[config.mk]
export PLATFORM = asap7
export DESIGN_NAME = rv32i_trace_buf
export DESIGN_NICKNAME = d
export VERILOG_FILES = /design/src/rtl/rv32i_trace_buf.sv
export SDC_FILE = /design/constraint.sdc
export NUM_CORES = 1
export LEC_CHECK = 0
export ABC_AREA = 1
export BUFFER_PORTS_ARGS = -buffer_cell BUFx2_ASAP7_75t_R
export CAP_MARGIN = 10
export CORE_UTILIZATION = 61
export CORNER = BC
export CTS_BUF_LIST = BUFx4_ASAP7_75t_R BUFx8_ASAP7_75t_R BUFx16f_ASAP7_75t_R
export CTS_CLUSTER_DIAMETER = 15
export DETAILED_ROUTE_END_ITERATION = 12
export GPL_TIMING_DRIVEN = 0
export PLACE_DENSITY = 0.81
export RECOVER_POWER = 25
export SLEW_MARGIN = 30
export SYNTH_ARGS = -nofsm -noshare
export SYNTH_HDL_FRONTEND = slang
export SYNTH_SLANG_ARGS = --single-unit
[constraint.sdc]
# times in ps, capacitances in fF
create_clock -name clk -period 468 [get_ports clk]
set_clock_uncertainty 5 [all_clocks]
set_input_delay 46.8 -clock clk [delete_from_list [all_inputs] [get_ports clk]]
set_output_delay 46.8 -clock clk [all_outputs]
set_load 3 [all_outputs]
[src/rtl/rv32i_trace_buf.sv]
// rv32i_trace_buf: commit-trace capture buffer for the RV32I core.
//
// Taps the writeback stage and records one entry {pc, rd, we, wdata} per
// retired instruction into a DEPTH-entry circular buffer. Two capture modes:
//   mode 0 (fill-stop)  : record until the buffer is full, then freeze.
//   mode 1 (PC-trigger) : record circularly (oldest entry overwritten) until
//                         a commit at trig_pc, then POST_TRIG more, then freeze.
// Once frozen (DONE) the buffer is drained oldest-first over a valid/ready
// stream; accepting the last entry returns the block to IDLE.
//
// Ports:
//   clk, rst          clock (rising edge), asynchronous active-low reset
//   mode, arm, clear  capture mode (sampled on arm), start pulse, abort pulse
//   trig_pc           trigger PC (sampled on arm)
//   commit_*          retirement tap: valid, pc, rd, we, wdata
//   rd_valid/ready    readout handshake, rd_data = {pc, rd, we, wdata}
//   count             entries currently held
//   state             00 IDLE, 01 PRE, 10 POST, 11 DONE
//   wrapped           an entry was overwritten during this capture
//   triggered         the trigger fired during this capture
module rv32i_trace_buf #(
  parameter int DEPTH     = 16,
  parameter int PC_W      = 32,
  parameter int DATA_W    = 32,
  parameter int RA_W      = 5,
  parameter int POST_TRIG = 8
) (
  input  logic                             clk,
  input  logic                             rst,
  input  logic                             mode,
  input  logic                             arm,
  input  logic                             clear,
  input  logic [PC_W-1:0]                  trig_pc,
  input  logic                             commit_valid,
  input  logic [PC_W-1:0]                  commit_pc,
  input  logic [RA_W-1:0]                  commit_rd,
  input  logic                             commit_we,
  input  logic [DATA_W-1:0]                commit_wdata,
  output logic                             rd_valid,
  input  logic                             rd_ready,
  output logic [PC_W+RA_W+1+DATA_W-1:0]    rd_data,
  output logic [$clog2(DEPTH):0]           count,
  output logic [1:0]                       state,
  output logic                             wrapped,
  output logic                             triggered
);

  localparam int ENTRY_W = PC_W + RA_W + 1 + DATA_W;
  localparam int PTR_W   = $clog2(DEPTH);

  localparam logic [PTR_W:0] CNT_FULL  = (PTR_W+1)'(DEPTH);
  localparam logic [PTR_W:0] CNT_LAST  = (PTR_W+1)'(DEPTH - 1);
  localparam logic [PTR_W:0] POST_LAST = (PTR_W+1)'(POST_TRIG);

  typedef enum logic [1:0] {
    IDLE = 2'b00,
    PRE  = 2'b01,
    POST = 2'b10,
    DONE = 2'b11
  } state_t;

  state_t             state_q, state_d;
  logic               mode_q;
  logic [PC_W-1:0]    trig_pc_q;
  logic [PTR_W-1:0]   wr_ptr, rd_ptr;
  logic [PTR_W:0]     post_cnt;
  logic [ENTRY_W-1:0] mem [DEPTH];

  logic rec;        // record the current commit
  logic overwrite;  // recording into a full buffer drops the oldest entry
  logic trig_hit;   // this commit fires the trigger
  logic pop;        // consumer accepts the head entry
  logic start;      // arm accepted in IDLE

  always_comb begin
    start     = !clear && arm && (state_q == IDLE);
    rec       = !clear && commit_valid && ((state_q == PRE) || (state_q == POST));
    overwrite = rec && (count == CNT_FULL);
    trig_hit  = rec && (state_q == PRE) && mode_q && !triggered &&
                (commit_pc == trig_pc_q);
    rd_valid  = (state_q == DONE) && (count != '0);
    pop       = !clear && rd_valid && rd_ready;
    rd_data   = mem[rd_ptr];
    state     = state_q;
  end

  // Next-state logic; clear overrides everything.
  always_comb begin
    state_d = state_q;
    if (clear) begin
      state_d = IDLE;
    end else begin
      case (state_q)
        IDLE: if (arm) state_d = PRE;
        PRE: begin
          if (rec) begin
            if (!mode_q) begin
              if (count == CNT_LAST) state_d = DONE;
            end else if (trig_hit) begin
              state_d = (POST_TRIG == 0) ? DONE : POST;
            end
          end
        end
        POST: if (rec && ((post_cnt + 1'b1) == POST_LAST)) state_d = DONE;
        DONE: if (pop && (count == (PTR_W+1)'(1))) state_d = IDLE;
        default: state_d = IDLE;
      endcase
    end
  end

  always_ff @(posedge clk or negedge rst) begin
    if (!rst) begin
      state_q   <= IDLE;
      mode_q    <= 1'b0;
      trig_pc_q <= '0;
      wr_ptr    <= '0;
      rd_ptr    <= '0;
      count     <= '0;
      post_cnt  <= '0;
      wrapped   <= 1'b0;
      triggered <= 1'b0;
    end else begin
      state_q <= state_d;
      if (clear || start) begin
        wr_ptr    <= '0;
        rd_ptr    <= '0;
        count     <= '0;
        post_cnt  <= '0;
        wrapped   <= 1'b0;
        triggered <= 1'b0;
        if (start) begin
          mode_q    <= mode;
          trig_pc_q <= trig_pc;
        end
      end else begin
        if (rec) begin
          wr_ptr <= wr_ptr + 1'b1;
          if (overwrite) begin
            // Full circular buffer: the oldest entry is lost, count holds.
            rd_ptr  <= rd_ptr + 1'b1;
            wrapped <= 1'b1;
          end else begin
            count <= count + 1'b1;
          end
          if (trig_hit) begin
            triggered <= 1'b1;
            post_cnt  <= '0;
          end else if (state_q == POST) begin
            post_cnt <= post_cnt + 1'b1;
          end
        end
        if (pop) begin
          rd_ptr <= rd_ptr + 1'b1;
          count  <= count - 1'b1;
        end
      end
    end
  end

  // Trace storage carries no reset; stale contents are never visible
  // because rd_valid requires a non-zero count.
  always_ff @(posedge clk) begin
    if (rec) mem[wr_ptr] <= {commit_pc, commit_rd, commit_we, commit_wdata};
  end

endmodule
==> flow_summary.html, run 1 <==
<table>
<tr><th>Metric</th><th>Value</th></tr>
<tr><th colspan="2">Outcome</th></tr>
<tr><td>Status</td><td>complete, but fails checks</td></tr>
<tr><td>Violations in the final reports</td><td>negative hold slack</td></tr>
<tr><th colspan="2">Cells and area</th></tr>
<tr><td>Fraction of final layout cells sized beyond drive strength 1</td><td>42.16%</td></tr>
<tr><td>ANT cells</td><td>0</td></tr>
<tr><td># nets final</td><td>6463</td></tr>
<tr><td>Area grow syn2layout</td><td>9.466%</td></tr>
<tr><th colspan="2">Timing</th></tr>
<tr><td>Final hold violations</td><td>1</td></tr>
<tr><td>Slew at the pin closest to its max-slew limit</td><td>approximately 220 ps</td></tr>
<tr><td>Final count of pins violating max slew</td><td>0</td></tr>
<tr><td>Worst slew margin</td><td>between 30% and 40%</td></tr>
<tr><td>Crit share post-route</td><td>between 90 and 100%</td></tr>
<tr><td>Unrepaired setup endpoints after global routing</td><td>false</td></tr>
<tr><td>Setup TNS after final layout</td><td>0 ps</td></tr>
<tr><td>Achievable Freq</td><td>~2200 MHz</td></tr>
<tr><td>Minimum clock period</td><td>between 400 and 500 ps</td></tr>
<tr><td>Number of setup violations in the final report</td><td>0</td></tr>
<tr><td>Smallest hold slack</td><td>-0.1523 ps</td></tr>
<tr><th colspan="2">Worst setup path</th></tr>
<tr><td>Setup slack on the worst flop-to-flop path</td><td>approximately 100 ps</td></tr>
<tr><td>Startpoint type of the worst setup path</td><td>flop</td></tr>
<tr><td>Critical Path AT</td><td>approximately 410 ps</td></tr>
<tr><td>Endpoint class of the critical path</td><td>primary output</td></tr>
<tr><td>Class of the most critical setup path</td><td>reg2out</td></tr>
<tr><td>Depth of the worst register-to-register path</td><td>11</td></tr>
<tr><td>Crit Reg-Reg Startpoint</td><td>state[0]$_DFFE_PN0P_</td></tr>
<tr><td>Maximum fanout along the worst path</td><td>10</td></tr>
<tr><td>Reg2Reg Capture Point</td><td>mem[15][2]$_DFFE_PP_</td></tr>
<tr><td>Required arrival time at the worst endpoint</td><td>416 ps</td></tr>
<tr><th colspan="2">Synth</th></tr>
<tr><td>Ys flop type</td><td>DFFHQNx1</td></tr>
<tr><td>Ranking of synthesized cells by area</td><td>DFFHQNx1 42%, OA21x2 18%, NAND2x1 12%, AO21x1 9.0%, BUFx2 4.6%</td></tr>
<tr><td>Count of state elements after synthesis</td><td>1175</td></tr>
<tr><td>Number of distinct standard cells referenced by the synthesized netlist</td><td>39</td></tr>
<tr><td>Commonest cells in the netlist</td><td>1385 x OA21x2, 1120 x DFFHQNx1, 1082 x NAND2x1, 795 x AO21x1, 489 x BUFx2</td></tr>
<tr><td>Synthesized instance count</td><td>5732</td></tr>
<tr><td>Library cell with the highest instance count after synthesis</td><td>OA21x2</td></tr>
<tr><td>Ys Warns</td><td>1</td></tr>
<tr><td>Sequential fraction of the synthesis area</td><td>45.14%</td></tr>
<tr><td>Cell type contributing the most total cell area after synthesis</td><td>DFFHQNx1</td></tr>
<tr><td>Mean instance size in the synthesized netlist</td><td>0.1343 um2</td></tr>
<tr><td>Proportion of register bits with asynchronous set or reset after synthesis</td><td>4.681%</td></tr>
<tr><td>Netlist area before placement</td><td>769.6 um2</td></tr>
<tr><td>Area fraction of the dominant cell type after synthesis</td><td>42.44%</td></tr>
<tr><th colspan="2">Global route</th></tr>
<tr><td>Vias in the first global route</td><td>51340</td></tr>
<tr><td>Total global routing track utilization</td><td>22.52%</td></tr>
<tr><td>GRT overflow</td><td>0</td></tr>
<tr><td>Maximum number of pins on one net before global-route repair</td><td>51</td></tr>
<tr><td>Wire length of the first global-routing pass</td><td>36540 um</td></tr>
<tr><th colspan="2">CTS</th></tr>
<tr><td>Insertion delay of the later-clocked pin in the worst-skew pair</td><td>89 ps</td></tr>
<tr><td>Clock transition at the register clock pins on the worst setup and hold paths after CTS</td><td>27 ps</td></tr>
<tr><td>CTS Buf Count</td><td>58</td></tr>
<tr><td>Clock Sink Count</td><td>1175</td></tr>
<tr><td>TritonCTS clock tree</td><td>done</td></tr>
<tr><td>H-tree levels</td><td>2</td></tr>
<tr><td>Clock Tree Root</td><td>BUFx8</td></tr>
<tr><td>Bufs on Longest Clock Path</td><td>3</td></tr>
<tr><th colspan="2">Route</th></tr>
<tr><td>Final ANT Viol Nets</td><td>0</td></tr>
<tr><td>Wirelength per Cell</td><td>4.063 um</td></tr>
<tr><td>DR vias</td><td>61920</td></tr>
<tr><td>Pre-Repair DR Iteration Count</td><td>6</td></tr>
<tr><td>Total detailed-routing wirelength</td><td>27330 um</td></tr>
<tr><td>Avg Vias per Cell</td><td>9.204</td></tr>
<tr><td>DRC violations left</td><td>0</td></tr>
<tr><td>Detailed router's first-iteration violation count</td><td>1559</td></tr>
<tr><th colspan="2">Floorplan</th></tr>
<tr><td>Initial Util</td><td>roughly three fifths</td></tr>
<tr><td>Die height</td><td>37.52 um</td></tr>
<tr><td>Die area</td><td>1408 um2</td></tr>
<tr><td>Row count</td><td>131</td></tr>
<tr><td>Die W</td><td>37.52 um</td></tr>
<tr><td>Boundary Pins</td><td>189</td></tr>
<tr><td>Core Footprint</td><td>between 1000 and 1500 um2</td></tr>
<tr><th colspan="2">Power and ir drop</th></tr>
<tr><td>Total power per unit cell area</td><td>15820 nW/um2</td></tr>
<tr><td>Total leakage power</td><td>0.5876 uW</td></tr>
<tr><td>Peak supply drop</td><td>7124 uV</td></tr>
<tr><th colspan="2">Placement</th></tr>
<tr><td>Global placement routability congestion</td><td>0.6807</td></tr>
<tr><td>Placed wire-length estimate after detailed placement</td><td>roughly 18000 um</td></tr>
<tr><td>Number of buffer cells added on primary ports</td><td>162</td></tr>
<tr><th colspan="2">Min path</th></tr>
<tr><td>Hold path start</td><td>commit_pc[5]</td></tr>
<tr><td>Min-Delay Endpoint</td><td>mem[10][43]$_DFFE_PP_</td></tr>
<tr><td>Cells on Worst Hold Path</td><td>4</td></tr>
<tr><td>Path category of the worst min-delay check</td><td>in2reg</td></tr>
<tr><th colspan="2">Flow run</th></tr>
<tr><td>Number of maximum-capacitance violations</td><td>0</td></tr>
</table>
[cell usage in the layout (no fill, tap or decap), drive strengths merged, types with 13 or more instances in the layout]
master,n
OA21,1385
BUF,1135
DFFHQN,1120
NAND2,1082
AO21,805
NOR2,243
INV,135
OAI21,75
AO221,58
DFFASRHQN,55
TIEHI,55
AND2,42
AOI21,37
OA211,33
XOR2,29
AND3,27
OA221,16
OR4,13
OR3,13
[worst max-delay path by stage]
stage	startpoint	end	slack [ps]
after global routing	rd_ptr[0]$_DFFE_PN0P_	rd_data[30]	2
after global placement	rd_ptr[0]$_DFFE_PN0P_	rd_data[30]	88
after detailed placement	rd_ptr[0]$_DFFE_PN0P_	rd_data[30]	86
final	rd_ptr[0]$_DFFE_PN0P_	rd_data[30]	5
after CTS	rd_ptr[0]$_DFFE_PN0P_	rd_data[24]	7
after floorplan	rd_ptr[0]$_DFFE_PN0P_	rd_data[30]	188
[per-stage QoR]
step                      power (uW)  cell area (um2)  cells  utilization [%]  worst slack, ps
after floorplan                 8887            772.0   5786                -            187.6
after global placement         10350            793.4   6276            63.22            87.78
after detailed placement       10380            793.4   6276            63.22            86.33
after CTS                      13090            843.0   6727            67.18            6.638
after global routing           13420            842.5   6727            67.14            1.821
final                          13320            842.5   6727            67.14            4.843
[area by class of cell]
type	instances	area, um2
well taps	328	9.564
inverters	111	4.870
plain buffers	548	41.00
flip-flops and latches	1175	347.4
tie cells	55	2.406
repair buffers	508	37.03
fillers	6233	412.4
clock inverters	26	2.610
multi-input cells	3897	375.8
clock buffers	79	21.77
[repair_timing]
action / 4_1_cts / 5_1_grt
setup buffers: 0 / 0
hold buffers: 346 / 0
setup endpoints to repair: 9 / 20
hold endpoints to repair: 695 / 0
gates cloned: 0 / 0
resized for setup: 2 / 4
[worst max-delay path, cell delays in order, from the launching register on]
cell,delay [ps]
DFFASRHQNx1,51
INVx1,19
NOR2x2,21
INVx1,12
BUFx2,24
BUFx2,35
BUFx3,34
BUFx3,30
OA211x2,36
OAI21x1,13
BUFx2,20
[registers in the layout, summed over array words and instances, names as in the netlist]
register   count
count          5
mem         1120
mode_q         1
post_cnt       5
rd_ptr         4
state          2
trig_pc_q     32
triggered      1
wr_ptr         4
wrapped        1
[cells by family (layout without fill, tap and decap cells)]
group	count (synthesis)	after routing	share of synthesized area, %
flops	1175	1175	45.14
compound gates	2424	2424	31.61
xor+xnor	37	37	0.7729
simple gates	1436	1436	16.45
buf+inv	659	1272	6.015
other cells	1	55	0.005683
[report_power, final]
group | switching [uW] | total (uW) | internal (uW)
clock | 1410 | 2760 | 1350
sequential | 202 | 4400 | 4200
combinational | 3300 | 6160 | 2870
[routing by layer]
metal	wire [um]	vias up	track usage, %	share of wire [%]
M1	-	20470	-	-
M2	7685	33250	47.69	28
M3	12410	7212	43.89	45
M4	5687	909	12.20	21
M5	1422	62	7.015	5.2
M6	91	11	0.2511	0.33
M7	33	-	0.2289	0.12
Power figures use the tool's default switching activity.
==> run 2: changes to the inputs <==
--- a/config.mk
+++ b/config.mk
@@ -16,6 +16,8 @@
 export GPL_TIMING_DRIVEN = 0
 export PLACE_DENSITY = 0.81
 export RECOVER_POWER = 25
+export REMOVE_ABC_BUFFERS = 1
+export SKIP_LAST_GASP = 1
 export SLEW_MARGIN = 30
 export SYNTH_ARGS = -nofsm -noshare
 export SYNTH_HDL_FRONTEND = slang
==> constraint.sdc (replaced) <==
# times in ps, capacitances in fF
create_clock -name clk -period 468 [get_ports clk]
set_clock_uncertainty 5 [all_clocks]
set_input_delay 46.8 -clock clk [delete_from_list [all_inputs] [get_ports clk]]
set_output_delay 46.8 -clock clk [all_outputs]
set_load 10 [all_outputs]
==> run 2 against run 1 <==
Against the previous run: the run now ends clean; non-clock buffer count fell by 377; combinational power up 3%; cell count down 5.6%; wire length is 37% lower; via count fell by 14%; global-route usage fell by 8.4 points; core utilization increased by 0.28 points; register-to-register slack worse by 86 ps; sequential power about the same; critical path depth grew 2; first-iteration DRC count shrank 20%; die area stayed put; largest cell class unchanged.
==> flow_summary.html, run 2 (synthesis results as in run 1) <==
<table>
<tr><th>Metric</th><th>Value</th></tr>
<tr><th colspan="2">Cells and area</th></tr>
<tr><td>Final core utilization</td><td>67.41% (was 67.14%)</td></tr>
<tr><td>ANT cells</td><td>0 (unchanged)</td></tr>
<tr><td>Sequential Area</td><td>347.4 um2 (unchanged)</td></tr>
<tr><td>Regs by FF count</td><td>mem (1120), trig_pc_q (32) (unchanged)</td></tr>
<tr><td>Number of fill cells</td><td>6011 (was 6233)</td></tr>
<tr><td>Combined area of the multi-input logic cells</td><td>376.2 um2 (was 375.8 um2)</td></tr>
<tr><td>Largest Register</td><td>mem (unchanged)</td></tr>
<tr><td>Most frequent cells in the layout</td><td>1385 x OA21x2, 1120 x DFFHQNx1, 1082 x NAND2x1 (unchanged)</td></tr>
<tr><td>Fraction of final layout cells sized beyond drive strength 1</td><td>38.71% (was 42.16%)</td></tr>
<tr><td>Flip-flop count of the largest register, all copies and words added</td><td>1120 (unchanged)</td></tr>
<tr><td>Area grow syn2layout</td><td>9.916% (was 9.466%)</td></tr>
<tr><td>Most common cell after layout, fill and taps aside</td><td>OA21x2 (unchanged)</td></tr>
<tr><td># nets final</td><td>6090 (was 6463)</td></tr>
<tr><th colspan="2">Timing</th></tr>
<tr><td>Number of setup violations in the final report</td><td>0 (unchanged)</td></tr>
<tr><td>Smallest hold slack</td><td>6.372 ps (was -0.1523 ps)</td></tr>
<tr><td>Minimum clock period</td><td>455.6 ps (was 463.2 ps)</td></tr>
<tr><td>Slew at the pin closest to its max-slew limit</td><td>288.1 ps (was 217.8 ps)</td></tr>
<tr><td>Crit share post-route</td><td>97.34% (was 98.97%)</td></tr>
<tr><td>Achievable Freq</td><td>2195 MHz (was 2159 MHz)</td></tr>
<tr><td>Final count of pins violating max slew</td><td>0 (unchanged)</td></tr>
<tr><td>Final hold violations</td><td>0 (was 1)</td></tr>
<tr><td>Worst slew margin</td><td>9.979% (was 31.95%)</td></tr>
<tr><td>Unrepaired setup endpoints after global routing</td><td>false (unchanged)</td></tr>
<tr><th colspan="2">Worst setup path</th></tr>
<tr><td>Worst-path cell chain</td><td>BUFx3 -&gt; INVx5 -&gt; BUFx16f -&gt; BUFx16f -&gt; BUFx16f -&gt; AO21x1 -&gt; AO21x1 -&gt; OA21x2 -&gt; OA21x2 -&gt; AO21x1 -&gt; OAI21x1 -&gt; BUFx2 (was INVx1 -&gt; NOR2x2 -&gt; INVx1 -&gt; BUFx2 -&gt; BUFx2 -&gt; BUFx3 -&gt; BUFx3 -&gt; OA211x2 -&gt; OAI21x1 -&gt; BUFx2)</td></tr>
<tr><td>Critical-path top delay cell</td><td>DFFASRHQNx1 (unchanged)</td></tr>
<tr><td>Critical Path AT</td><td>404 ps (was 411 ps)</td></tr>
<tr><td>Maximum fanout along the worst path</td><td>39 (was 10)</td></tr>
<tr><td>CP peak stage delay</td><td>47 ps (was 51 ps)</td></tr>
<tr><td>Startpoint type of the worst setup path</td><td>flop (unchanged)</td></tr>
<tr><td>Required arrival time at the worst endpoint</td><td>416 ps (about the same)</td></tr>
<tr><td>Endpoint class of the critical path</td><td>primary output (unchanged)</td></tr>
<tr><td>Class of the most critical setup path</td><td>reg2out (unchanged)</td></tr>
<tr><th colspan="2">Power and ir drop</th></tr>
<tr><td>Peak supply drop</td><td>6387 uV (was 7124 uV)</td></tr>
<tr><td>Share of power burned in combinational logic</td><td>47.5% (was 46.3%)</td></tr>
<tr><td>Internal power</td><td>8638 uW (was 8417 uW)</td></tr>
<tr><td>Total power per unit cell area</td><td>15790 nW/um2 (was 15820 nW/um2)</td></tr>
<tr><td>Switching power share of the total</td><td>35.34% (was 36.83%)</td></tr>
<tr><td>Switching pwr</td><td>4722 uW (was 4907 uW)</td></tr>
<tr><td>Share of total power in sequential cells</td><td>33.0% (about the same)</td></tr>
<tr><td>Total leakage power</td><td>0.6319 uW (was 0.5876 uW)</td></tr>
<tr><td>Clock network fraction of design power</td><td>19.5% (was 20.7%)</td></tr>
<tr><th colspan="2">CTS</th></tr>
<tr><td>TritonCTS clock tree</td><td>done (unchanged)</td></tr>
<tr><td>CTS Buf Count</td><td>57 (was 58)</td></tr>
<tr><td>Clock transition at the register clock pins on the worst setup and hold paths after CTS</td><td>15 ps (was 27 ps)</td></tr>
<tr><td>Clock Sink Count</td><td>1175 (unchanged)</td></tr>
<tr><td>Clock Tree Root</td><td>BUFx8 (unchanged)</td></tr>
<tr><td>Bufs on Longest Clock Path</td><td>3 (unchanged)</td></tr>
<tr><td>Insertion delay of the later-clocked pin in the worst-skew pair</td><td>86 ps (was 89 ps)</td></tr>
<tr><td>H-tree levels</td><td>2 (unchanged)</td></tr>
<tr><th colspan="2">Global route</th></tr>
<tr><td>Total global routing track utilization</td><td>14.15% (was 22.52%)</td></tr>
<tr><td>Maximum number of pins on one net before global-route repair</td><td>61 (was 51)</td></tr>
<tr><td>GRT overflow</td><td>0 (unchanged)</td></tr>
<tr><td>Wire length of the first global-routing pass</td><td>25830 um (was 36540 um)</td></tr>
<tr><td>Vias in the first global route</td><td>47540 (was 51340)</td></tr>
<tr><th colspan="2">Route</th></tr>
<tr><td>M4 wirelength from detailed routing</td><td>2095 um (was 5687 um)</td></tr>
<tr><td>Total detailed-routing wirelength</td><td>17120 um (was 27330 um)</td></tr>
<tr><td>Detailed router's first-iteration violation count</td><td>1252 (was 1559)</td></tr>
<tr><td>Wire length on M2</td><td>6207 um (was 7685 um)</td></tr>
<tr><td>Final ANT Viol Nets</td><td>0 (unchanged)</td></tr>
<tr><td>DRC violations left</td><td>0 (unchanged)</td></tr>
<tr><td>Wirelength per Cell</td><td>2.696 um (was 4.063 um)</td></tr>
<tr><td>Avg Vias per Cell</td><td>8.362 (was 9.204)</td></tr>
<tr><td>DR vias</td><td>53120 (was 61920)</td></tr>
<tr><td>Wire length on M3</td><td>8532 um (was 12410 um)</td></tr>
<tr><td>Pre-Repair DR Iteration Count</td><td>6 (unchanged)</td></tr>
<tr><th colspan="2">Floorplan</th></tr>
<tr><td>Boundary Pins</td><td>189 (unchanged)</td></tr>
<tr><td>Die W</td><td>37.52 um (unchanged)</td></tr>
<tr><td>Initial Util</td><td>61.33% (unchanged)</td></tr>
<tr><td>Die area</td><td>1408 um2 (unchanged)</td></tr>
<tr><td>Core Footprint</td><td>1255 um2 (unchanged)</td></tr>
<tr><td>Row count</td><td>131 (unchanged)</td></tr>
<tr><td>Die height</td><td>37.52 um (unchanged)</td></tr>
<tr><th colspan="2">Flow run</th></tr>
<tr><td>Number of maximum-capacitance violations</td><td>0 (unchanged)</td></tr>
<tr><th colspan="2">Outcome</th></tr>
<tr><td>Status</td><td>completed (was complete, but fails checks)</td></tr>
<tr><th colspan="2">Placement</th></tr>
<tr><td>Placed wire-length estimate after detailed placement</td><td>10510 um (was 17620 um)</td></tr>
<tr><td>Global placement routability congestion</td><td>0.5310 (was 0.6807)</td></tr>
<tr><td>Number of buffer cells added on primary ports</td><td>188 (was 162)</td></tr>
<tr><th colspan="2">Min path</th></tr>
<tr><td>Path category of the worst min-delay check</td><td>in2reg (unchanged)</td></tr>
</table>
run 2: changes by cell type in the layout (fill, tap and decap cells not counted), moves of 3 or more:
cell     before  now
BUFx2      1008  482
BUFx16f      59  148
BUFx6f        0   29
BUFx10        0   18
BUFx12f       2   20
BUFx3        46   29
BUFx8        11   17
INVx1       111  105
INVx4         1    6
BUFx4f        0    4
INVx3         6    9
NOR2x2        1    4
run 2: layout make-up:
| cell class | count | area share, % |
|---|---|---|
| Clock buffer | 77 | 2.480 |
| Clock inverter | 25 | 0.2154 |
| Inverter | 111 | 0.6222 |
| Multi-Input combinational cell | 3898 | 44.47 |
| Sequential cell | 1175 | 41.07 |
| Tap cell | 328 | 1.131 |
| Tie cell | 55 | 0.2844 |
| Timing Repair Buffer | 679 | 9.686 |
| Timing Repair inverter | 4 | 0.04137 |
run 2: metrics by stage:
| step | setup WS, ps | power (uW) | instance area (um2) | instances | setup TNS [ps] |
|---|---|---|---|---|---|
| 2_1_floorplan | -2293 | 9078 | 730.6 | 5238 | -237823 |
| 3_3_place_gp | -4659 | 8966 | 753.8 | 5754 | -558989 |
| 3_5_place_dp | -97.96 | 10600 | 803.8 | 5931 | -4295 |
| 4_1_cts | -1.287 | 13290 | 849.6 | 6331 | -1.287 |
| 5_1_grt | 0.4453 | 13660 | 845.9 | 6352 | 0 |
| 6_report | 12.43 | 13360 | 845.9 | 6352 | 0 |
run 2: worst paths after layout:
| check | from | end | slack, ps | cells past startpoint |
|---|---|---|---|---|
| setup reg to reg | state[1]$_DFFE_PN0P_ | mem[8][29]$_DFFE_PP_ | 16 | 11 |
| min in group asynchronous | rst | trig_pc_q[4]$_DFFE_PN0P_ | 11 | 2 |
| hold reg to reg | mem[4][57]$_DFFE_PP_ | mem[4][57]$_DFFE_PP_ | 39 | 2 |
| setup / recovery | rd_ptr[1]$_DFFE_PN0P_ | rd_data[37] | 12 | 12 |
| max in group asynchronous | rst | trig_pc_q[26]$_DFFE_PN0P_ | 402 | 2 |
| hold / removal | commit_pc[25] | mem[12][63]$_DFFE_PP_ | 6 | 3 |
run 2: power by group through the flow:
stage | Combinational, uW | Sequential (uW) | Clock (uW)
floorplan | 4450 | 4630 | 0
global placement | 4330 | 4640 | 0
detailed placement | 6050 | 4550 | 0
CTS | 6270 | 4410 | 2600
global route | 6550 | 4410 | 2700
finish | 6350 | 4400 | 2610
run 2: repair_timing:
item | 4_1_cts | 5_1_grt
setup buffers | 7 | 14
hold buffers | 286 | 2
pin swaps | 0 | 7
gates resized for setup | 37 | 12
gates cloned | 6 | 6
setup endpoints to repair | 70 | 68
endpoints found under the hold margin | 1187 | 3
run 2: per-layer routing:
metal	vias up	share of wire [%]	track usage, %
M4	254	12	2.451
M2	29620	36	34.75
M1	19720	-	-
M7	-	0	0
M3	3513	50	29.86
M5	6	1.6	1.694
M6	0	0.041	0
run 2: worst max-delay path, delay by kind of cell, from the launching register on:
kind                   cells  cell delay [ps]
flip-flops                 1               47
AO/OA/AOI/OAI              6               95
buffers and inverters      6              125
